This design was run with a modified .lib file in place of the original IHP SG13G2 PDK's. Gate delays, capacitances and power were changed (see the excerpt below), so these are not the results of the original IHP SG13G2. The PDK's .lef, .gds and wire RC files are unchanged.

`src/rtl/coeff_expand_if.sv`:
```
// Coefficient stream / expanded frame bus for coeff_expand.
// The slave modport is the block itself; the master modport is the source/sink around it.
interface coeff_expand_if #(
  parameter int IN_W  = 12,
  parameter int OUT_W = 19
);
  // Serial coefficient input side
  logic                    in_valid;
  logic                    in_ready;
  logic signed [IN_W-1:0]  in_coef;
  logic                    in_last;

  // Frame output side
  logic                    out_valid;
  logic                    out_ready;
  logic signed [OUT_W-1:0] fraction_z0;
  logic signed [OUT_W-1:0] fraction_z1;
  logic signed [OUT_W-1:0] fraction_z2;
  logic signed [OUT_W-1:0] fraction_z3;
  logic signed [OUT_W-1:0] fraction_z4;
  logic signed [OUT_W-1:0] fraction_z5;
  logic signed [OUT_W-1:0] fraction_z6;
  logic signed [OUT_W-1:0] fraction_z7;
  logic                    out_short;
  logic [15:0]             frame_cnt;

  modport slave (
    input  in_valid, in_coef, in_last, out_ready,
    output in_ready, out_valid, out_short, frame_cnt,
    output fraction_z0, fraction_z1, fraction_z2, fraction_z3,
    output fraction_z4, fraction_z5, fraction_z6, fraction_z7
  );

  modport master (
    output in_valid, in_coef, in_last, out_ready,
    input  in_ready, out_valid, out_short, frame_cnt,
    input  fraction_z0, fraction_z1, fraction_z2, fraction_z3,
    input  fraction_z4, fraction_z5, fraction_z6, fraction_z7
  );
endinterface

```
`src/rtl/coeff_expand.sv`:
```
// Rebuilds 8-coefficient frames from a serial 12-bit integer stream, expanding each to Q11.7.
// Optional macro COEFF_EXPAND_HALF_LSB_EN: midpoint reconstruction (+0.5 LSB on written slots).
module coeff_expand #(
  parameter int N_COEF    = 8,   // output port list is fixed at 8 slots
  parameter int FRAC_BITS = 7,
  parameter int IN_W      = 12
) (
  input  logic           clk,
  input  logic           rst,
  coeff_expand_if.slave  bus
);

  localparam int OUT_W = IN_W + FRAC_BITS;
  localparam logic [2:0] LAST_IDX = 3'(N_COEF - 1);

`ifdef COEFF_EXPAND_HALF_LSB_EN
  // Midpoint of the truncated interval compensates the floor bias of the forward stage.
  localparam logic [FRAC_BITS-1:0] FRAC_FILL = {1'b1, {(FRAC_BITS-1){1'b0}}};
`else
  localparam logic [FRAC_BITS-1:0] FRAC_FILL = '0;
`endif

  typedef enum logic {
    COLLECT = 1'b0,
    PRESENT = 1'b1
  } state_t;

  state_t                  state_q, state_d;
  logic [2:0]              idx_q;
  logic signed [OUT_W-1:0] slot_q [N_COEF];
  logic                    short_q;
  logic [15:0]             frame_cnt_q;

  logic                    in_xfer;
  logic                    out_hs;
  logic                    frame_close;
  logic signed [OUT_W-1:0] expanded;

  assign in_xfer     = bus.in_valid && (state_q == COLLECT);
  assign out_hs      = bus.out_ready && (state_q == PRESENT);
  assign frame_close = in_xfer && (bus.in_last || (idx_q == LAST_IDX));
  assign expanded    = {bus.in_coef, FRAC_FILL};

  // NOTE: every variable written in always_comb gets a default first, so no path can infer a latch.
  always_comb begin
    state_d = state_q;
    unique case (state_q)
      COLLECT: if (frame_close) state_d = PRESENT;
      PRESENT: if (bus.out_ready) state_d = COLLECT;
      default: state_d = COLLECT;
    endcase
  end

  // NOTE: sequential state uses non-blocking assignments so all registers update from pre-edge values.
  always_ff @(posedge clk) begin
    if (rst) state_q <= COLLECT;
    else     state_q <= state_d;
  end

  // NOTE: the slot array is reset because it drives the output ports directly; zero-fill relies on it.
  always_ff @(posedge clk) begin
    if (rst) begin
      for (int k = 0; k < N_COEF; k++) slot_q[k] <= '0;
      idx_q       <= '0;
      short_q     <= 1'b0;
      frame_cnt_q <= '0;
    end else if (in_xfer) begin
      slot_q[idx_q] <= expanded;
      idx_q         <= idx_q + 3'd1;
      if (frame_close) short_q <= (idx_q != LAST_IDX);
    end else if (out_hs) begin
      // Clearing here leaves untouched slots at zero when the next frame ends early.
      for (int k = 0; k < N_COEF; k++) slot_q[k] <= '0;
      idx_q       <= '0;
      short_q     <= 1'b0;
      frame_cnt_q <= frame_cnt_q + 16'd1;
    end
  end

  assign bus.in_ready    = (state_q == COLLECT);
  assign bus.out_valid   = (state_q == PRESENT);
  assign bus.out_short   = short_q;
  assign bus.frame_cnt   = frame_cnt_q;
  assign bus.fraction_z0 = slot_q[0];
  assign bus.fraction_z1 = slot_q[1];
  assign bus.fraction_z2 = slot_q[2];
  assign bus.fraction_z3 = slot_q[3];
  assign bus.fraction_z4 = slot_q[4];
  assign bus.fraction_z5 = slot_q[5];
  assign bus.fraction_z6 = slot_q[6];
  assign bus.fraction_z7 = slot_q[7];

endmodule
```
`src/flat_wrapper.sv`:
```
// flat-port wrapper written by rule: the top's interface ports become plain ports
module coeff_expand_flat 
#(
  parameter int N_COEF    = 8,                                          
  parameter int FRAC_BITS = 7,
  parameter int IN_W      = 12
)
  (clk, rst, bus_in_valid, bus_in_coef, bus_in_last, bus_out_ready, bus_in_ready, bus_out_valid, bus_out_short, bus_frame_cnt, bus_fraction_z0, bus_fraction_z1, bus_fraction_z2, bus_fraction_z3, bus_fraction_z4, bus_fraction_z5, bus_fraction_z6, bus_fraction_z7);
  coeff_expand_if #(.IN_W(IN_W)) bus_i ();
  input  logic clk;
  input  logic rst;
  input wire logic [$bits(bus_i.in_valid)-1:0] bus_in_valid;
  input wire logic [$bits(bus_i.in_coef)-1:0] bus_in_coef;
  input wire logic [$bits(bus_i.in_last)-1:0] bus_in_last;
  input wire logic [$bits(bus_i.out_ready)-1:0] bus_out_ready;
  output wire logic [$bits(bus_i.in_ready)-1:0] bus_in_ready;
  output wire logic [$bits(bus_i.out_valid)-1:0] bus_out_valid;
  output wire logic [$bits(bus_i.out_short)-1:0] bus_out_short;
  output wire logic [$bits(bus_i.frame_cnt)-1:0] bus_frame_cnt;
  output wire logic [$bits(bus_i.fraction_z0)-1:0] bus_fraction_z0;
  output wire logic [$bits(bus_i.fraction_z1)-1:0] bus_fraction_z1;
  output wire logic [$bits(bus_i.fraction_z2)-1:0] bus_fraction_z2;
  output wire logic [$bits(bus_i.fraction_z3)-1:0] bus_fraction_z3;
  output wire logic [$bits(bus_i.fraction_z4)-1:0] bus_fraction_z4;
  output wire logic [$bits(bus_i.fraction_z5)-1:0] bus_fraction_z5;
  output wire logic [$bits(bus_i.fraction_z6)-1:0] bus_fraction_z6;
  output wire logic [$bits(bus_i.fraction_z7)-1:0] bus_fraction_z7;
  assign bus_i.in_valid = bus_in_valid;
  assign bus_i.in_coef = bus_in_coef;
  assign bus_i.in_last = bus_in_last;
  assign bus_i.out_ready = bus_out_ready;
  assign bus_in_ready = bus_i.in_ready;
  assign bus_out_valid = bus_i.out_valid;
  assign bus_out_short = bus_i.out_short;
  assign bus_frame_cnt = bus_i.frame_cnt;
  assign bus_fraction_z0 = bus_i.fraction_z0;
  assign bus_fraction_z1 = bus_i.fraction_z1;
  assign bus_fraction_z2 = bus_i.fraction_z2;
  assign bus_fraction_z3 = bus_i.fraction_z3;
  assign bus_fraction_z4 = bus_i.fraction_z4;
  assign bus_fraction_z5 = bus_i.fraction_z5;
  assign bus_fraction_z6 = bus_i.fraction_z6;
  assign bus_fraction_z7 = bus_i.fraction_z7;
  coeff_expand #(.N_COEF(N_COEF), .FRAC_BITS(FRAC_BITS), .IN_W(IN_W)) u_core (.clk(clk), .rst(rst), .bus(bus_i));
endmodule
```
`config.mk`:
```
export PLATFORM = ihp-sg13g2
export DESIGN_NAME = coeff_expand_flat
export DESIGN_NICKNAME = d
export VERILOG_FILES = /design/src/rtl/coeff_expand_if.sv /design/src/rtl/coeff_expand.sv /design/src/flat_wrapper.sv
export SDC_FILE = /design/constraint.sdc
export NUM_CORES = 1
export LEC_CHECK = 0
export BUFFER_PORTS_ARGS = -buffer_cell sg13g2_buf_1
export CAP_MARGIN = 20
export CORE_MARGIN = 24
export CORE_UTILIZATION = 52
export CTS_CLUSTER_DIAMETER = 80
export CTS_CLUSTER_SIZE = 7
export DETAILED_ROUTE_END_ITERATION = 16
export GPL_TIMING_DRIVEN = 0
export HOLD_SLACK_MARGIN = 0.05
export LIB_FILES = /design/modified/sg13g2_stdcell_typ_1p20V_25C.lib
export PLACE_DENSITY = 0.82
export SYNTH_ARGS = -nofsm -noshare
export SYNTH_HDL_FRONTEND = slang
export SYNTH_SLANG_ARGS = --single-unit
```
`constraint.sdc`:
```
create_clock -name clk -period 1.9 [get_ports clk]
set_input_delay 0.095 -clock clk [delete_from_list [all_inputs] [get_ports clk]]
set_output_delay 0.095 -clock clk [all_outputs]
set_load 0.05 [all_outputs]
```
`ihp-sg13g2_excerpts/config.mk`:
```
# From ihp-sg13g2/config.mk (excerpt)
# The design's config.mk overrides what is set with ?=.
export DONT_USE_CELLS += \
sg13g2_lgcp_1 \
sg13g2_sighold \
sg13g2_slgcp_1 \
sg13g2_dfrbp_2
export IO_PLACER_V ?= Metal2
export IO_PLACER_H ?= Metal3
export CORE_MARGIN ?= 17.5
export PLACE_DENSITY ?= 0.65
export MIN_ROUTING_LAYER    ?= Metal2
export MAX_ROUTING_LAYER    ?= Metal5
```
`ihp-sg13g2_excerpts/tech.lef`:
```
# From ihp-sg13g2/lef/sg13g2_tech.lef (excerpt)
LAYER Metal2
  TYPE ROUTING ;
  DIRECTION VERTICAL ;
  PITCH 0.48 ;
  WIDTH 0.20 ;
END Metal2
LAYER Metal3
  TYPE ROUTING ;
  DIRECTION HORIZONTAL ;
  PITCH 0.42 ;
  WIDTH 0.20 ;
END Metal3
LAYER Metal4
  TYPE ROUTING ;
  DIRECTION VERTICAL ;
  PITCH 0.48 ;
  WIDTH 0.20 ;
END Metal4
LAYER Metal5
  TYPE ROUTING ;
  DIRECTION HORIZONTAL ;
  PITCH 0.42 ;
  WIDTH 0.20 ;
END Metal5
# From ihp-sg13g2/lef/sg13g2_stdcell.lef (excerpt)
SITE CoreSite
  CLASS CORE ;
  SIZE 0.48 BY 3.78 ;
END CoreSite
```
`ihp-sg13g2_excerpts/setRC.tcl`:
```
# From ihp-sg13g2/setRC.tcl (excerpt)
# Resistance in kohm and capacitance in pF, per um of wire. Final timing uses extracted values instead.
set_layer_rc -layer Metal2 -resistance 2.53519E-03 -capacitance 1.69121E-04
set_layer_rc -layer Metal3 -resistance 1.54329E-03 -capacitance 1.82832E-04
set_layer_rc -layer Metal4 -resistance 6.31424E-04 -capacitance 1.66454E-04
set_layer_rc -layer Metal5 -resistance 6.84051E-04 -capacitance 8.57431E-05
set_wire_rc -signal -resistance 2.07259E-03 -capacitance 1.73072E-04
set_wire_rc -clock -resistance 2.48603E-03 -capacitance 1.44812E-04
```
`ihp-sg13g2_excerpts/modified/cells.lib`:
```
/* modified .lib (not the original values) */
/* Excerpt of the modified library that the flow read. Cells: for some kinds of gate, the type with
   the most instances after synthesis of run 1. Some cells of the worst setup path after synthesis
   of run 1 are included. Some of that path's arcs have their delay table, with only the index
   points near the path's slews and loads. Of an arc's conditions, only those that set its delay on
   the path are kept. The other tables are samples, cut to their first index points. Everything else
   is left out. */
/* /design/modified/sg13g2_stdcell_typ_1p20V_25C.lib (modified) */
library (sg13g2_stdcell_typ_1p20V_25C) {
  delay_model : table_lookup;
  capacitive_load_unit (1,pf);
  leakage_power_unit : "1pW";
  time_unit : "1ns";
  voltage_unit : "1V";
  nom_voltage : 1.2;
  power_lut_template (POWER_7x7ds1) {
    variable_1 : input_transition_time;
    variable_2 : total_output_net_capacitance;
  }
  lu_table_template (TIMING_DELAY_7x7ds1) {
    variable_1 : input_net_transition;
    variable_2 : total_output_net_capacitance;
  }
  power_lut_template (passive_POWER_7x1ds1) {
    variable_1 : input_transition_time;
  }
  cell (sg13g2_a21oi_1) {
    area : 9.072;
    cell_leakage_power : 69.831;
    pin (Y) {
      direction : "output";
      function : "!((A1*A2)+B1)";
      timing () {
        related_pin : "A1";
        timing_sense : negative_unate;
        timing_type : combinational;
        cell_rise (TIMING_DELAY_7x7ds1) {
          index_1 ("0.0186, 0.0966, 0.174");
          index_2 ("0.001, 0.0234");
          values ( \
            "0.0487866, 0.185851", \
            "0.0755537, 0.219608", \
            "0.0902061, 0.24799" \
          );
        }
      }
    }
    pin (A1) {
      direction : "input";
      capacitance : 0.00331531;
      rise_capacitance : 0.00328451;
      fall_capacitance : 0.00334611;
    }
    pin (A2) {
      direction : "input";
      capacitance : 0.00335444;
      rise_capacitance : 0.0034054;
      fall_capacitance : 0.00330348;
    }
    pin (B1) {
      direction : "input";
      capacitance : 0.00316612;
      rise_capacitance : 0.00324368;
      fall_capacitance : 0.00308857;
    }
  }
  cell (sg13g2_and4_1) {
    area : 14.5152;
    cell_leakage_power : 161.024;
    pin (X) {
      direction : "output";
      function : "(A*B*C*D)";
      timing () {
        related_pin : "A";
        timing_sense : positive_unate;
        timing_type : combinational;
        cell_rise (TIMING_DELAY_7x7ds1) {
          index_1 ("0.0186, 0.0966");
          index_2 ("0.001, 0.0234");
          values ( \
            "0.157021, 0.271377", \
            "0.198527, 0.31383" \
          );
        }
      }
    }
    pin (A) {
      direction : "input";
      capacitance : 0.00227498;
      rise_capacitance : 0.00226214;
      fall_capacitance : 0.00228781;
    }
    pin (B) {
      direction : "input";
      capacitance : 0.00239596;
      rise_capacitance : 0.00242905;
      fall_capacitance : 0.00236286;
    }
    pin (C) {
      direction : "input";
      capacitance : 0.00239154;
      rise_capacitance : 0.00243357;
      fall_capacitance : 0.00234951;
    }
    pin (D) {
      direction : "input";
      capacitance : 0.00239918;
      rise_capacitance : 0.00245028;
      fall_capacitance : 0.00234808;
    }
  }
  cell (sg13g2_buf_1) {
    area : 7.2576;
    cell_leakage_power : 62.8807;
    pin (X) {
      direction : "output";
      function : "A";
    }
    pin (A) {
      direction : "input";
      capacitance : 0.00314611;
      rise_capacitance : 0.00318689;
      fall_capacitance : 0.00310533;
    }
  }
  cell (sg13g2_buf_4) {
    area : 14.5152;
    pin (X) {
      direction : "output";
      function : "A";
      timing () {
        related_pin : "A";
        timing_sense : positive_unate;
        timing_type : combinational;
        cell_fall (TIMING_DELAY_7x7ds1) {
          index_1 ("0.0966, 0.174");
          index_2 ("0.001, 0.0936, 0.156");
          values ( \
            "0.148769, 0.245932, 0.298931", \
            "0.185542, 0.285813, 0.338765" \
          );
        }
      }
    }
    pin (A) {
      direction : "input";
      capacitance : 0.00514599;
      rise_capacitance : 0.00536429;
      fall_capacitance : 0.0049277;
    }
  }
  cell (sg13g2_dfrbpq_1) {
    area : 48.9888;
    cell_leakage_power : 566.673;
    pin (Q) {
      direction : "output";
      function : "IQ";
      timing () {
        related_pin : "CLK";
        timing_sense : non_unate;
        timing_type : rising_edge;
        cell_rise (TIMING_DELAY_7x7ds1) {
          index_1 ("0.0186, 0.0966");
          index_2 ("0.039, 0.0648, 0.108");
          values ( \
            "0.429093, 0.545522, 0.73918", \
            "0.491077, 0.606927, 0.800713" \
          );
        }
      }
    }
    pin (CLK) {
      direction : "input";
      capacitance : 0.00368367;
      rise_capacitance : 0.00394924;
      fall_capacitance : 0.00337385;
      internal_power () {
        rise_power (passive_POWER_7x1ds1) {
          index_1 ("0.0186, 0.0966, 0.174");
          values ( \
            "0.0132562, 0.0127926, 0.0128243" \
          );
        }
      }
    }
    pin (D) {
      direction : "input";
      capacitance : 0.00188809;
      rise_capacitance : 0.00187467;
      fall_capacitance : 0.00190153;
    }
    pin (RESET_B) {
      direction : "input";
      capacitance : 0.00676526;
      rise_capacitance : 0.00677846;
      fall_capacitance : 0.00675425;
    }
    ff (IQ,IQN) {
      clear : "RESET_B'";
      clocked_on : "CLK";
      next_state : "D";
    }
  }
  cell (sg13g2_inv_1) {
    area : 5.4432;
    cell_leakage_power : 39.692;
    pin (Y) {
      direction : "output";
      function : "!(A)";
      timing () {
        related_pin : "A";
        timing_sense : negative_unate;
        timing_type : combinational;
        cell_rise (TIMING_DELAY_7x7ds1) {
          index_1 ("0.0186, 0.0966, 0.174");
          index_2 ("0.001, 0.0234, 0.039");
          values ( \
            "0.038456, 0.158757, 0.239616", \
            "0.0744885, 0.238199, 0.32228", \
            "0.0924889, 0.301126, 0.395013" \
          );
        }
      }
    }
    pin (A) {
      direction : "input";
      capacitance : 0.00298215;
      rise_capacitance : 0.00303597;
      fall_capacitance : 0.00292834;
    }
  }
  cell (sg13g2_mux2_1) {
    area : 18.144;
    cell_leakage_power : 251.266;
    pin (X) {
      direction : "output";
      function : "(!S*A0)+(S*A1)";
      timing () {
        related_pin : "S";
        timing_sense : negative_unate;
        timing_type : combinational;
        when : "(A0 * !A1)";
        cell_fall (TIMING_DELAY_7x7ds1) {
          index_1 ("0.0966, 0.174");
          index_2 ("0.001, 0.0234");
          values ( \
            "0.22187, 0.307016", \
            "0.249313, 0.334307" \
          );
        }
      }
    }
    pin (A0) {
      direction : "input";
      capacitance : 0.00286397;
      rise_capacitance : 0.0029077;
      fall_capacitance : 0.00282022;
    }
    pin (A1) {
      direction : "input";
      capacitance : 0.00297115;
      rise_capacitance : 0.00301471;
      fall_capacitance : 0.00292759;
    }
    pin (S) {
      direction : "input";
      capacitance : 0.00520182;
      rise_capacitance : 0.00524949;
      fall_capacitance : 0.00515415;
    }
  }
  cell (sg13g2_nand2_1) {
    area : 7.2576;
    cell_leakage_power : 65.8089;
    pin (Y) {
      direction : "output";
      function : "!(A*B)";
      internal_power () {
        related_pin : "B";
        rise_power (POWER_7x7ds1) {
          index_1 ("0.0186, 0.0966");
          index_2 ("0.001, 0.0234");
          values ( \
            "0.00143861, 0.00154742", \
            "0.00132611, 0.00144703" \
          );
        }
      }
    }
    pin (A) {
      direction : "input";
      capacitance : 0.00349198;
      rise_capacitance : 0.00354244;
      fall_capacitance : 0.00344151;
    }
    pin (B) {
      direction : "input";
      capacitance : 0.00360353;
      rise_capacitance : 0.0037462;
      fall_capacitance : 0.00346084;
    }
  }
  cell (sg13g2_nand4_1) {
    area : 10.8864;
    pin (Y) {
      direction : "output";
      function : "!(A*B*C*D)";
      timing () {
        related_pin : "C";
        timing_sense : negative_unate;
        timing_type : combinational;
        cell_fall (TIMING_DELAY_7x7ds1) {
          index_1 ("0.0186, 0.0966, 0.174");
          index_2 ("0.001, 0.0234");
          values ( \
            "0.084733, 0.275112", \
            "0.112179, 0.307199", \
            "0.131356, 0.335092" \
          );
        }
      }
    }
    pin (A) {
      direction : "input";
      capacitance : 0.00347395;
      rise_capacitance : 0.00351199;
      fall_capacitance : 0.00343589;
    }
    pin (B) {
      direction : "input";
      capacitance : 0.00364251;
      rise_capacitance : 0.00375945;
      fall_capacitance : 0.00352556;
    }
    pin (C) {
      direction : "input";
      capacitance : 0.00366517;
      rise_capacitance : 0.00379749;
      fall_capacitance : 0.00353286;
    }
    pin (D) {
      direction : "input";
      capacitance : 0.0036292;
      rise_capacitance : 0.00377674;
      fall_capacitance : 0.00348168;
    }
  }
  cell (sg13g2_nor2_1) {
    area : 7.2576;
    cell_leakage_power : 82.9235;
    pin (Y) {
      direction : "output";
      function : "!(A+B)";
    }
    pin (A) {
      direction : "input";
      capacitance : 0.00297987;
      rise_capacitance : 0.00295194;
      fall_capacitance : 0.0030078;
    }
    pin (B) {
      direction : "input";
      capacitance : 0.00286068;
      rise_capacitance : 0.00293291;
      fall_capacitance : 0.00278843;
    }
  }
  cell (sg13g2_nor3_2) {
    area : 16.3296;
    pin (Y) {
      direction : "output";
      function : "!(A+B+C)";
      timing () {
        related_pin : "B";
        timing_sense : negative_unate;
        timing_type : combinational;
        cell_rise (TIMING_DELAY_7x7ds1) {
          index_1 ("0.0966, 0.174, 0.3294");
          index_2 ("0.001, 0.0468, 0.078");
          values ( \
            "0.1062, 0.355201, 0.519173", \
            "0.123528, 0.386363, 0.550649", \
            "0.144962, 0.445864, 0.61417" \
          );
        }
      }
    }
    pin (A) {
      direction : "input";
      capacitance : 0.0056445;
      rise_capacitance : 0.00558003;
      fall_capacitance : 0.00570896;
    }
    pin (B) {
      direction : "input";
      capacitance : 0.00563676;
      rise_capacitance : 0.00563515;
      fall_capacitance : 0.00563837;
    }
    pin (C) {
      direction : "input";
      capacitance : 0.00546041;
      rise_capacitance : 0.00562829;
      fall_capacitance : 0.00529253;
    }
  }
  cell (sg13g2_o21ai_1) {
    area : 9.072;
    cell_leakage_power : 67.1192;
    pin (Y) {
      direction : "output";
      function : "!((A1+A2)*B1)";
      timing () {
        related_pin : "A1";
        timing_sense : negative_unate;
        timing_type : combinational;
        cell_rise (TIMING_DELAY_7x7ds1) {
          index_1 ("0.0186, 0.0966");
          index_2 ("0.001, 0.0234, 0.039");
          values ( \
            "0.0882308, 0.295188, 0.436899", \
            "0.12586, 0.337962, 0.480047" \
          );
        }
      }
      internal_power () {
        related_pin : "B1";
        rise_power (POWER_7x7ds1) {
          index_1 ("0.0186, 0.0966");
          index_2 ("0.001, 0.0234, 0.039");
          values ( \
            "0.00150174, 0.00195714, 0.00195038", \
            "0.00136574, 0.00174785, 0.0017824" \
          );
        }
      }
    }
    pin (A1) {
      direction : "input";
      capacitance : 0.00421444;
      rise_capacitance : 0.00433023;
      fall_capacitance : 0.00409865;
    }
    pin (A2) {
      direction : "input";
      capacitance : 0.00417575;
      rise_capacitance : 0.00440942;
      fall_capacitance : 0.00394207;
    }
    pin (B1) {
      direction : "input";
      capacitance : 0.00401204;
      rise_capacitance : 0.00412453;
      fall_capacitance : 0.00389955;
    }
  }
  cell (sg13g2_or2_1) {
    area : 9.072;
    cell_leakage_power : 65.4901;
    pin (X) {
      direction : "output";
      function : "(A+B)";
    }
    pin (A) {
      direction : "input";
      capacitance : 0.00338219;
      rise_capacitance : 0.00336924;
      fall_capacitance : 0.00339512;
    }
    pin (B) {
      direction : "input";
      capacitance : 0.00314705;
      rise_capacitance : 0.00321808;
      fall_capacitance : 0.00307602;
    }
  }
  cell (sg13g2_or4_2) {
    area : 16.3296;
    pin (X) {
      direction : "output";
      function : "(A+B+C+D)";
      timing () {
        related_pin : "A";
        timing_sense : positive_unate;
        timing_type : combinational;
        cell_fall (TIMING_DELAY_7x7ds1) {
          index_1 ("0.0186, 0.0966");
          index_2 ("0.001, 0.0468");
          values ( \
            "0.373043, 0.542625", \
            "0.41519, 0.584465" \
          );
        }
      }
    }
    pin (A) {
      direction : "input";
      capacitance : 0.00351805;
      rise_capacitance : 0.00353268;
      fall_capacitance : 0.00350341;
    }
    pin (B) {
      direction : "input";
      capacitance : 0.00341833;
      rise_capacitance : 0.00346232;
      fall_capacitance : 0.00337434;
    }
    pin (C) {
      direction : "input";
      capacitance : 0.003375;
      rise_capacitance : 0.00344174;
      fall_capacitance : 0.00330825;
    }
    pin (D) {
      direction : "input";
      capacitance : 0.00325794;
      rise_capacitance : 0.00340197;
      fall_capacitance : 0.00311393;
    }
  }
  cell (sg13g2_tiehi) {
    area : 7.2576;
    cell_leakage_power : 52.8402;
    pin (L_HI) {
      direction : "output";
      function : "1";
    }
  }
  cell (sg13g2_xnor2_1) {
    area : 14.5152;
    cell_leakage_power : 153.866;
    pin (Y) {
      direction : "output";
      function : "!(A^B)";
      timing () {
        related_pin : "A";
        timing_sense : non_unate;
        timing_type : combinational;
        cell_rise (TIMING_DELAY_7x7ds1) {
          index_1 ("0.0186, 0.0966");
          index_2 ("0.001, 0.0234");
          values ( \
            "0.0576599, 0.1976", \
            "0.0868541, 0.231698" \
          );
        }
      }
    }
    pin (A) {
      direction : "input";
      capacitance : 0.00624019;
      rise_capacitance : 0.00627703;
      fall_capacitance : 0.00620335;
    }
    pin (B) {
      direction : "input";
      capacitance : 0.00564802;
      rise_capacitance : 0.00567167;
      fall_capacitance : 0.00562438;
    }
  }
}
```
The following results are with the modified .lib, not the original.
# Word level (Yosys, flattened, before mapping)
# Memories as Yosys holds them, arrays and structs flattened.
# Cells that the tools add are included.
# W data, S select, Z words.
[word_totals]
wordCells = 56
mem_bits_rw = 96
register_bits = 21
inputBits = 17
mem_count = 1
[op_classes]
n_eq_ne = 3
n_bitwise = 10
n_addsub = 2
reduce_logical = 8
muxes = 28
[mem_list]
columns = ["memory", "depth", "width", "read_ports", "rd_clocked_by_memory_dff", "write_ports", "line_no", "source"]
rows = [
  ["u_core.slot_q", 8, 12, 8, 0, 8, "coeff_expand.sv:30", "logic signed [OUT_W-1:0] slot_q [N_COEF];"],
]
[ops]
columns = ["op", "count"]
rows = [
  ["$mux W12", 9],
  ["$add A16 B1 Y16 const B", 1],
  ["$mux W1", 15],
  ["$reduce_or A12 Y1", 1],
  ["$mux W3", 3],
  ["$or A1 B1 Y1", 8],
  ["$reduce_and A2 Y1", 2],
  ["$add A3 B1 Y3 const B", 1],
  ["$eq A3 B3 Y1 const B", 1],
  ["$logic_and A1 B1 Y1", 3],
  ["$ne A3 B3 Y1 const B", 1],
  ["$ne A2 B2 Y1 const B", 1],
  ["$not A1 Y1", 2],
  ["$pmux W1 S2", 1],
  ["$reduce_bool A2 Y1", 1],
  ["$logic_or A1 B1 Y1", 1],
]

# Depth between registers and ports, before layout
# Gate-level depths: netlist of run 1.
[logic_depth]
depth_word = 7
mapped_depth = 8

# Least setup slack after synthesis of run 1
# OpenSTA, ideal clock, no wires.
[synth_path]
path_type = "reg2reg"
startpoint = "register u_core.state_q, in the netlist u_core.bus.out_valid"
endpoint = "register u_core.frame_cnt_q[15], in the netlist u_core.bus.frame_cnt[15]"
path_buffers = 2
slack_ns = -0.233
period_less_slack_ns = 2.133
path_stages_with_launch = 7
arrival_ns = 1.929
cell_sequence = "dfrbpq_1 buf_8 nand4_1 buf_4 or4_2 nor3_2 mux2_1"
[synth_between]
elab_chain_cells = 4
word_cells_on_any_way = 5
[synth_lines]
columns = ["element", "line_no", "source"]
rows = [
  ["from (decl)", "coeff_expand.sv:28", "state_t state_q, state_d;"],
  ["from (signal assigned)", "coeff_expand.sv:57", "else state_q <= state_d;"],
  ["$not A1 Y1", "coeff_expand.sv:39", "assign in_xfer = bus.in_valid && (state_q == COLLECT);"],
  ["$logic_and A1 B1 Y1", "coeff_expand.sv:39", ""],
  ["$not A1 Y1 (no source line)", "n/a", ""],
  ["$reduce_and A2 Y1 (no source line) (*)", "n/a", ""],
  ["to (signal assigned)", "coeff_expand.sv:76", "frame_cnt_q <= frame_cnt_q + 16'd1;"],
  ["to (decl)", "coeff_expand.sv:32", "logic [15:0] frame_cnt_q;"],
]
# Every way passes the cells marked *; elsewhere a longest branch is shown, timed or not.
# A chain may end at the register's enable or synchronous reset.

# Cells and area after synthesis of run 1, for the excerpt's cell types
[synth_cell_usage]
columns = ["lib_cell", "count", "total_area_um2"]
rows = [
  ["nand2_1", 199, 1444.3],
  ["dfrbpq_1", 117, 5731.7],
  ["o21ai_1", 99, 898.1],
  ["buf_1", 64, 464.5],
  ["nor2_1", 23, 166.9],
  ["xnor2_1", 9, 130.6],
  ["inv_1", 7, 38.1],
  ["a21oi_1", 6, 54.4],
  ["buf_4", 5, 72.6],
  ["mux2_1", 3, 54.4],
  ["or2_1", 3, 27.2],
  ["nand4_1", 2, 21.8],
  ["nor3_2", 1, 16.3],
  ["or4_2", 1, 16.3],
  ["and4_1", 1, 14.5],
  ["tiehi", 1, 7.3],
  ["other types (14)", 65, 820.1],
  ["total", 606, 9979.2],
]

# Cell delays on the worst setup path before layout of run 1
# OpenSTA, ideal clock, no wires.
[synth_launch]
path_type = "reg2reg"
launch_clk_at_ns = 0.0000
[synth_path_arcs]
columns = ["lib_cell", "pins", "edge_in_out", "in_slew_ns", "load_pF", "cell_delay_ns"]
rows = [
  ["dfrbpq_1", "CLK to Q", "rise to rise", 0.0000, 0.0621, 0.5187],
  ["buf_8", "A to X", "rise to rise", 0.4183, 0.0287, 0.2686],
  ["nand4_1", "C to Y", "rise to fall", 0.0672, 0.0049, 0.1357],
  ["buf_4", "A to X", "fall to fall", 0.1643, 0.0247, 0.2065],
  ["or4_2", "A to X", "fall to fall", 0.0580, 0.0132, 0.4393],
  ["nor3_2", "B to Y", "fall to rise", 0.1151, 0.0052, 0.1338],
  ["mux2_1", "S to X", "rise to fall", 0.0999, 0.0019, 0.2264],
]
[synth_capture]
arrival_ns = 1.9289
t_required_ns = 1.6956
slack_ns = -0.2334

The following results are with the modified .lib, not the original.
==> results of run 1 <==
==> registers in the layout, summed over array words and instances, names as in the netlist <==
signal / cells
u_core.bus.out_short: 1
u_core.slot_q: 96
u_core.bus.frame_cnt: 16
u_core.idx_q: 3
u_core.bus.out_valid: 1
==> critical path, delay by kind of cell, from the launching register on <==
family                 cells  cell delay (ns)
AOI/OAI and AO/OA          1             0.10
buffers and inverters      6             1.03
DFF                        1             0.34
and+or+nand+nor            3             0.40
==> per-stage QoR <==
stage	setup TNS (ns)	setup slack, ns
floorplan	-0.0480	-0.0245
global placement	-0.407	-0.0615
detailed placement	-46.28	-0.805
CTS	-1.95	-0.103
global route	-14.59	-0.302
finish	-7.35	-0.221
==> power by group through the flow <==
stage | clock network [mW] | logic [mW] | registers, mW
CTS | 1.96 | 0.439 | 4.04
global route | 2.12 | 0.549 | 4.04
global placement | 0 | 0.382 | 4.12
floorplan | 0 | 0.238 | 4.17
finish | 1.99 | 0.517 | 4.05
detailed placement | 0 | 0.395 | 4.12
==> Yosys cell counts, drive strengths merged <==
master | number | area [um2]
a21oi | 6 | 54.4
and4 | 1 | 14.5
buf | 98 | 960
dfrbpq | 117 | 5730
inv | 7 | 38.1
mux2 | 3 | 54.4
nand2 | 199 | 1440
nand2b | 4 | 41.7
nand3 | 6 | 54.4
nand4 | 2 | 21.8
nor2 | 23 | 167
nor2b | 2 | 18.1
nor3 | 4 | 43.5
nor4 | 13 | 152
o21ai | 99 | 898
or2 | 4 | 38.1
or3 | 1 | 12.7
or4 | 2 | 30.8
tiehi | 1 | 7.26
tielo | 1 | 7.26
xnor2 | 9 | 131
xor2 | 4 | 58.1
==> routing by layer <==
metal   track usage  vias up  routed length (um)
Metal1            -     2721                   -
Metal2        0.261     2623               15600
Metal3        0.164      331               13100
Metal4      0.00586        0                2650
Metal5            0        -                   0
==> cell type report <==
| cell class | count | area (um2) |
|---|---|---|
| Timing Repair Buffer | 218 | 2570 |
| Buffer | 97 | 1180 |
| Sequential cell | 117 | 5740 |
| Clock buffer | 60 | 956 |
| Multi-Input combinational cell | 382 | 3560 |
| Fill cell | 618 | 2980 |
| Tie cell | 173 | 1260 |
| Inverter | 7 | 41.7 |
==> cell families (layout without fill, tap and decap cells) <==
kind of cell              after synthesis  in the layout  share of synthesized area
DFF                                   117            117                      0.574
AOI/OAI and AO/OA                     105            105                     0.0955
xor gates and xnor gates               13             13                     0.0189
other                                   2            173                    0.00145
muxes                                   3              3                    0.00545
buffers and inverters                 105            382                      0.100
and+or+nand+nor                       261            261                      0.204
==> what timing repair did <==
action | CTS | global route
endpoints found under the hold margin | 106 | 0
pin swaps | 9 | 25
endpoints found under the setup margin | 100 | 100
resized for setup | 95 | 109
hold buffers | 17 | 0
cloned | 0 | 0
setup buffers | 22 | 20
==> path summary, 6_finish.rpt <==
check	slack, ns	endpoint	start
setup / recovery	-0.22	u_core.slot_q[3][0]$_SDFFCE_PN0P_	u_core.bus.out_valid$_SDFF_PP0_
hold / removal	0.31	u_core.idx_q[0]$_SDFFE_PP0P_	bus_in_valid
setup reg to reg	-0.22	u_core.slot_q[3][0]$_SDFFCE_PN0P_	u_core.bus.out_valid$_SDFF_PP0_
hold reg to reg	0.48	u_core.slot_q[2][6]$_SDFFCE_PN0P_	u_core.slot_q[2][6]$_SDFFCE_PN0P_
==> results.md, run 1 <==
* Max cap viols at 0
* Switching Fraction at 0.215
* Final min period at 2.12 ns
* Critical Path AT at 2.66 ns
* Synthesis-to-finish area growth at 53.4%
* Comb power frac at 0.079
* Chip height at 187 um
* Mapped Area at 0.00998 mm2
* IO Port Bufs at 131
* ANT cells at 0
* CP cell instances: buf_8 -> nand2b_2 -> buf_8 -> buf_16 -> nor4_2 -> buf_2 -> buf_8 -> buf_1 -> nand2_1 -> o21ai_1
* Vias in the first global route at 5353
* CP max stage cell: dfrbpq_2
* Hold_ws at 0.311 ns
* Final wirelength at 31300 um
* Max-fanout violation count at 1
* Die X at 187 um
* Largest net degree at the start of global routing at 17
* Most frequent cells in the layout: 221 x buf_1, 149 x nand2_1, 117 x tiehi
* I/O pin total at 188
* DRC at 0
* Cts bufs inserted at 49
* Crit. End Element: flop
* Mapped Cells at 606
* Status: finished, violations left
* Fmax at 0.472 GHz
* Final core occ at 0.837
* WL/cell at 29.7 um
* Clock Path Buffers at 3
* TAP cells at 0
* First-pass GRT wire length at 40000 um
* Final std cells w/o fill at 1054
* CP startpoint kind: flop
* Setup CP Type: reg2reg
* GRT Util Overall at 0.105
* Layout cell share with drive strength beyond 1 at 0.201
* Clk pwr share at 0.304
* Power Total at 6.55 mW
* Max-slew headroom at 0.743
* Cell Int Power at 5.14 mW
* Final setup margin at -0.221 ns
* Post-DRT Antenna Nets at 0
* Fin. Hold Viols at 0
* Yosys cell types at 30
* Worst skew pair latency at 0.79 ns
* Worst vdd ir at 12100 uV
* Initial DRC count at 468
* Cell repeated most along the worst path: buf_8
* Worst min-delay path class: in2reg
* Dpl hpwl at 19200 um
* Final count of negative-setup-slack endpoints at 82
* Failing checks: fanout limit, setup timing
* Initial antenna violation count at 0
* Seq/Total Area, Yosys at 0.574
* CTS tree: built
* Final Cell Area at 0.0153 mm2
* H-tree depth at 5
* Num Clock Sinks at 117
* Crit-path max FO at 5
* RSZ-0062 raised after global routing: true
* Layout Nets at 1062
* Dpl cell area at 0.0124 mm2
* Pre-antenna DRT Iters at 4
* Worst hold path cell count at 5
* Seq pwr share at 0.618
* Initial Utilization at 0.546
* WP data required at 2.44 ns
* Synth Area per Inst at 16.5 um2
* Global route total overflow at 0
* Clock slew at reported path FFs at 0.06 ns
* GPL Wtd Cong at 0.589
* Average vias per placed instance at 5.38
* Yosys reg bits at 117
* Power Dens Cells at 428 mW/mm2
* Worst R2R Path Depth at 10
* Syn. warnings at 1
* Placed Cells at 939
* Leading cell type in the layout, fill and taps excluded: buf_1
* Vias at 5675
* Psw at 1.41 mW
* Skew final at 0.0213 ns
* Core area at 0.0183 mm2
* Die area at 0.0348 mm2
* Max stage delay on crit path at 0.34 ns
* Worst Tran Pin Value at 0.644 ns
* CTS Root Cell: buf_4
* Fin crit share at 1.12
* Rows at 35
* P_leak at 263 nW
* Fin. max-slew vios at 0
Note: power is estimated with default switching activity, not from simulation.
==> run 2: changes to the inputs <==
--- a/config.mk
+++ b/config.mk
@@ -15,7 +15,7 @@
 export GPL_TIMING_DRIVEN = 0
 export HOLD_SLACK_MARGIN = 0.05
 export LIB_FILES = /design/modified/sg13g2_stdcell_typ_1p20V_25C.lib
-export PLACE_DENSITY = 0.82
+export PLACE_DENSITY = 0.84
 export SYNTH_ARGS = -nofsm -noshare
 export SYNTH_HDL_FRONTEND = slang
 export SYNTH_SLANG_ARGS = --single-unit
The following results are with the modified .lib, not the original.
==> run 2 against run 1 <==
Against the previous run:
- the run still ends with fanout limit, setup timing unresolved
- power increased by 1.5%
- first-iteration DRC count is 56% higher
- wire length up 23%
- count of clock-buffer cells in the layout unchanged
- die area stayed put
- critical path depth stayed put
==> results.md, run 2 (same netlist as run 1, synthesis figures left out) <==
* GRT Util Overall at 0.117
* WL Metal2 at 17500 um
* Post-route setup TNS at -9.20 ns
* Die area at 0.0348 mm2
* CP startpoint kind: flop
* Worst min-delay path class: in2reg
* Max FFs per register at 96
* Failing checks: fanout limit, setup timing
* RSZ-0062 raised after global routing: true
* Placement Setup Slack at -0.852 ns
* Fmax at 0.457 GHz
* Metal4 routed WL at 5600 um
* P_leak at 278 nW
* Final wirelength at 38300 um
* Max stage delay on crit path at 0.34 ns
* Rows at 35
* ANT cells at 0
* Synthesis-to-finish area growth at 53.6%
* WP data required at 2.44 ns
* Fin. Hold Viols at 0
* Worst path top cell family by delay: buffers and inverters
* Core area at 0.0183 mm2
* CTS Root Cell: buf_4
* Layout cell share with drive strength beyond 1 at 0.213
* Clock Path Buffers at 3
* Vias at 6434
* Routed Metal3 length at 15200 um
* TAP cells at 0
* I/O pin total at 188
* Final setup margin at -0.287 ns
* Average vias per placed instance at 6.08
* Largest net degree at the start of global routing at 17
* Power Dens Cells at 434 mW/mm2
* Chip height at 187 um
* Worst vdd ir at 16100 uV
* Dpl hpwl at 19600 um
* Final count of negative-setup-slack endpoints at 83
* Global route total overflow at 0
* Die X at 187 um
* Crit-path max FO at 8
* Crit. End Element: flop
* Clock slew at reported path FFs at 0.06 ns
* GPL Wtd Cong at 0.584
* CP cell instances: buf_8 -> nand2b_2 -> buf_8 -> buf_16 -> nor4_2 -> buf_8 -> buf_16 -> buf_16 -> nand2_1 -> o21ai_1
* Skew final at 0.0194 ns
* DRC at 0
* Worst skew pair latency at 0.80 ns
* Cts bufs inserted at 49
* First-pass GRT wire length at 44200 um
* R2R Setup Slk at -0.29 ns
* Max-slew headroom at 0.738
* CTS tree: built
* Pre-antenna DRT Iters at 5
* Most frequent cells in the layout: 215 x buf_1, 140 x nand2_1, 117 x tiehi
* Status: finished, violations left
* Max cap viols at 0
* Final min period at 2.19 ns
* H-tree depth at 5
* Fin. max-slew vios at 0
* WL/cell at 36.2 um
* Initial DRC count at 731
* Critical Path AT at 2.73 ns
* Vias in the first global route at 5689
* Leading cell type in the layout, fill and taps excluded: buf_1
* Worst path bufs/invs at 6
* IO Port Bufs at 131
* CP max stage cell: dfrbpq_2
* Initial antenna violation count at 0
* Initial Utilization at 0.546
* Fin crit share at 1.15
* Layout Nets at 1065
* Post-DRT Antenna Nets at 0
* Worst Tran Pin Value at 0.657 ns
* Num Clock Sinks at 117
* Max-fanout violation count at 1
* Setup CP Type: reg2reg
* Biggest register: u_core.slot_q
## run 2: metal layers
| metal | share of wire | GRT usage | up-vias |
|---|---|---|---|
| Metal1 | - | - | 2728 |
| Metal2 | 0.46 | 0.300 | 3047 |
| Metal3 | 0.40 | 0.174 | 640 |
| Metal4 | 0.15 | 0.0100 | 19 |
| Metal5 | 0.0027 | 0 | - |
## run 2: where the power goes
group,internal (mW),switching [mW]
sequential,4.02,0.0235
combinational,0.113,0.420
clock,1.00,1.07
## run 2: path summary, 6_finish.rpt
| check | start | cells past startpoint | endpoint |
|---|---|---|---|
| setup / recovery | u_core.bus.out_valid$_SDFF_PP0_ | 10 | u_core.slot_q[6][9]$_SDFFCE_PN0P_ |
| hold / removal | bus_in_valid | 5 | u_core.idx_q[0]$_SDFFE_PP0P_ |
| setup reg to reg | u_core.bus.out_valid$_SDFF_PP0_ | 10 | u_core.slot_q[6][9]$_SDFFCE_PN0P_ |
| hold reg to reg | u_core.slot_q[2][7]$_SDFFCE_PN0P_ | 2 | u_core.slot_q[2][7]$_SDFFCE_PN0P_ |
## run 2: worst register-to-register path, delay by kind of cell, from the launching register on
kind	cells	stage delay, ns
AO/OA/AOI/OAI	1	0.14
buffers and inverters	6	0.96
flip-flops	1	0.34
AND/OR/NAND/NOR	3	0.50
## run 2: final cells by class
type                       instances  area, um2
timing repair buffer             221       2610
multi-input combinational        382       3570
buffer                            97       1140
sequential                       117       5740
fill                             530       2960
clock inverter                     1       5.44
clock buffer                      60        956
tie                              173       1260
inverter                           7       43.5
## run 2: what timing repair did
| action | in CTS | in global routing |
|---|---|---|
| pin swaps | 7 | 19 |
| gates resized for setup | 99 | 106 |
| setup buffers | 27 | 15 |
| endpoints found under the setup margin | 100 | 96 |
| hold buffers | 17 | 0 |
| cloned | 0 | 0 |
| endpoints found under the hold margin | 106 | 0 |
## run 2: per-stage QoR
step                total power [mW]  instance area [um2]  utilization  hold WS (ns)  cells
floorplan                       4.41                11200            -         0.240    777
global placement                4.50                12200        0.666         0.448    908
detailed placement              4.51                12400        0.678         0.456    939
CTS                             6.43                14400        0.787         0.258   1043
global route                    6.78                15300        0.838         0.315   1058
finish                          6.65                15300        0.838         0.308   1058
==> run 3: changes to the inputs <==
--- a/config.mk
+++ b/config.mk
@@ -12,7 +12,6 @@
 export CTS_CLUSTER_DIAMETER = 80
 export CTS_CLUSTER_SIZE = 7
 export DETAILED_ROUTE_END_ITERATION = 16
-export GPL_TIMING_DRIVEN = 0
 export HOLD_SLACK_MARGIN = 0.05
 export LIB_FILES = /design/modified/sg13g2_stdcell_typ_1p20V_25C.lib
 export PLACE_DENSITY = 0.84
The following results are with the modified .lib, not the original.
==> run 3 against run 2 <==
Against the previous run:
- the run ends with fanout limit unresolved
- first-iteration DRC count shrank 56%
- utilization is 11 points lower
- register-to-register slack better by 0.32 ns
- power shrank 4.2%
- worst hold slack worse by 0.10 ns
- sequential power hardly changed
- critical path type unchanged
- largest power group unchanged
==> results.md, run 3 (same netlist as run 1, synthesis figures left out) <==
* Worst skew pair latency at 0.77 ns
* Worst R2R Path Depth at 6
* Cell repeated most along the worst path: buf_2
* Die X at 187 um
* Vias at 4776
* GPL Wtd Cong at 0.584
* Cts bufs inserted at 49
* H-tree depth at 5
* First-pass GRT wire length at 35000 um
* Max FFs per register at 96
* Final count of negative-setup-slack endpoints at 0
* Global route total overflow at 0
* Layout cell share with drive strength beyond 1 at 0.106
* GRT Util Overall at 0.0924
* WP data required at 2.42 ns
* Initial DRC count at 319
* DRC at 0
* Fmax at 0.536 GHz
* Initial antenna violation count at 0
* Final core occ at 0.725
* Filler cells at 836
* Final min period at 1.87 ns
* Clock slew at reported path FFs at 0.06 ns
* RR Endpoint: u_core.slot_q[6][5]$_SDFFCE_PN0P_
* Final setup margin at 0.0350 ns
* CTS tree: built
* Metal4 routed WL at 540 um
* Most frequent cells in the layout: 199 x nand2_1, 182 x buf_1, 117 x tiehi
* CP cell instances: nand2b_2 -> nor4_1 -> buf_2 -> buf_2 -> nand2_1 -> o21ai_1
* Chip height at 187 um
* Worst vdd ir at 6760 uV
* Routed Metal3 length at 11200 um
* Vias in the first global route at 4838
* Initial Utilization at 0.546
* Leading cell type in the layout, fill and taps excluded: nand2_1
* Max-fanout violation count at 1
* Status: finished, violations left
* Fin. max-slew vios at 0
* Post-route setup TNS at 0 ns
* Pre-antenna DRT Iters at 4
* Clock Path Buffers at 3
* RSZ-0062 raised after global routing: true
* Synthesis-to-finish area growth at 32.8%
* Critical Path AT at 2.39 ns
* Biggest register: u_core.slot_q
* Final wirelength at 24400 um
* I/O pin total at 188
* P_leak at 337 nW
* Placement Setup Slack at -0.0431 ns
* CP max stage cell: dfrbpq_2
* R2R Setup Slk at 0.03 ns
* Setup CP Type: reg2reg
* Worst Tran Pin Value at 0.507 ns
* Fin crit share at 0.982
* WL/cell at 25.2 um
* Largest net degree at the start of global routing at 17
* CP startpoint kind: flop
* Layout Nets at 978
* R2R Path Start: u_core.bus.out_valid$_SDFF_PP0_
* Max cap viols at 0
* ANT cells at 0
* Dpl hpwl at 18200 um
* Max-slew headroom at 0.798
* Crit. End Element: flop
* Core area at 0.0183 mm2
* Failing checks: fanout limit
* Max stage delay on crit path at 0.34 ns
* Average vias per placed instance at 4.92
* Power Dens Cells at 481 mW/mm2
* Post-DRT Antenna Nets at 0
* Die area at 0.0348 mm2
* Skew final at 0.0115 ns
* CTS Root Cell: buf_4
* Worst min-delay path class: in2reg
* Rows at 35
* HP Start: rst
* IO Port Bufs at 131
* WL Metal2 at 12700 um
* WHS Endpoint: u_core.idx_q[0]$_SDFFE_PP0P_
* Num Clock Sinks at 117
* Crit-path max FO at 8
* Worst hold path cell count at 3
* TAP cells at 0
* Worst path top cell family by delay: simple AND/OR/NAND/NOR gates
* Fin. Hold Viols at 0
* Worst path bufs/invs at 2
-- run 3: worst min-delay path: cells and delay by family --
family	cells	cell delay [ns]
buf+inv	2	0.75
compound gates	1	0.06
-- run 3: final cells by class --
type,count,area [um2],share of cell area
repair buffers,231,2000,0.151
clock buffers,60,956,0.0722
multi-input cells,382,3270,0.247
tie cells,173,1260,0.0947
flip-flops and latches,117,5740,0.433
inverters,7,39.9,0.00301
-- run 3: stage by stage --
stage	cell area [um2]	total power, mW	hold WS, ns	std cells
2_1_floorplan	11200	4.41	0.240	777
3_3_place_gp	11800	4.47	0.390	883
4_1_cts	13100	6.35	0.180	961
6_report	13300	6.37	0.203	970
5_1_grt	13300	6.55	0.178	970
3_5_place_dp	11800	4.48	0.392	884
-- run 3: what timing repair did --
action | CTS | global route
resized for setup | 3 | 17
endpoints found under the hold margin | 111 | 0
pin swaps | 0 | 1
setup endpoints to repair | 5 | 46
hold buffers | 17 | 0
setup buffers | 0 | 9
-- run 3: how the worst max path moves through the flow --
stage / startpoint / endpoint / cells past startpoint
finish: u_core.bus.out_valid$_SDFF_PP0_ / u_core.slot_q[6][5]$_SDFFCE_PN0P_ / 6
global route: u_core.bus.out_valid$_SDFF_PP0_ / u_core.slot_q[5][2]$_SDFFCE_PN0P_ / 7
CTS: u_core.bus.out_valid$_SDFF_PP0_ / bus_in_ready / 3
detailed placement: u_core.idx_q[2]$_SDFFE_PP0P_ / u_core.slot_q[5][6]$_SDFFCE_PN0P_ / 7
global placement: u_core.bus.out_valid$_SDFF_PP0_ / u_core.slot_q[1][2]$_SDFFCE_PN0P_ / 7
floorplan: u_core.bus.out_valid$_SDFF_PP0_ / u_core.bus.frame_cnt[15]$_SDFFE_PP0P_ / 6
-- run 3: routing by layer --
layer	part of all wire	global-route usage	vias up
Metal5	0	0	-
Metal4	0.022	0.00169	0
Metal3	0.46	0.152	90
Metal2	0.52	0.224	2128
Metal1	-	-	2558
-- run 3: power breakdown --
part	switching [mW]	total (mW)	internal, mW
Combinational	0.345	0.404	0.0582
Sequential	0.0155	4.05	4.03
Clock	0.925	1.92	0.997
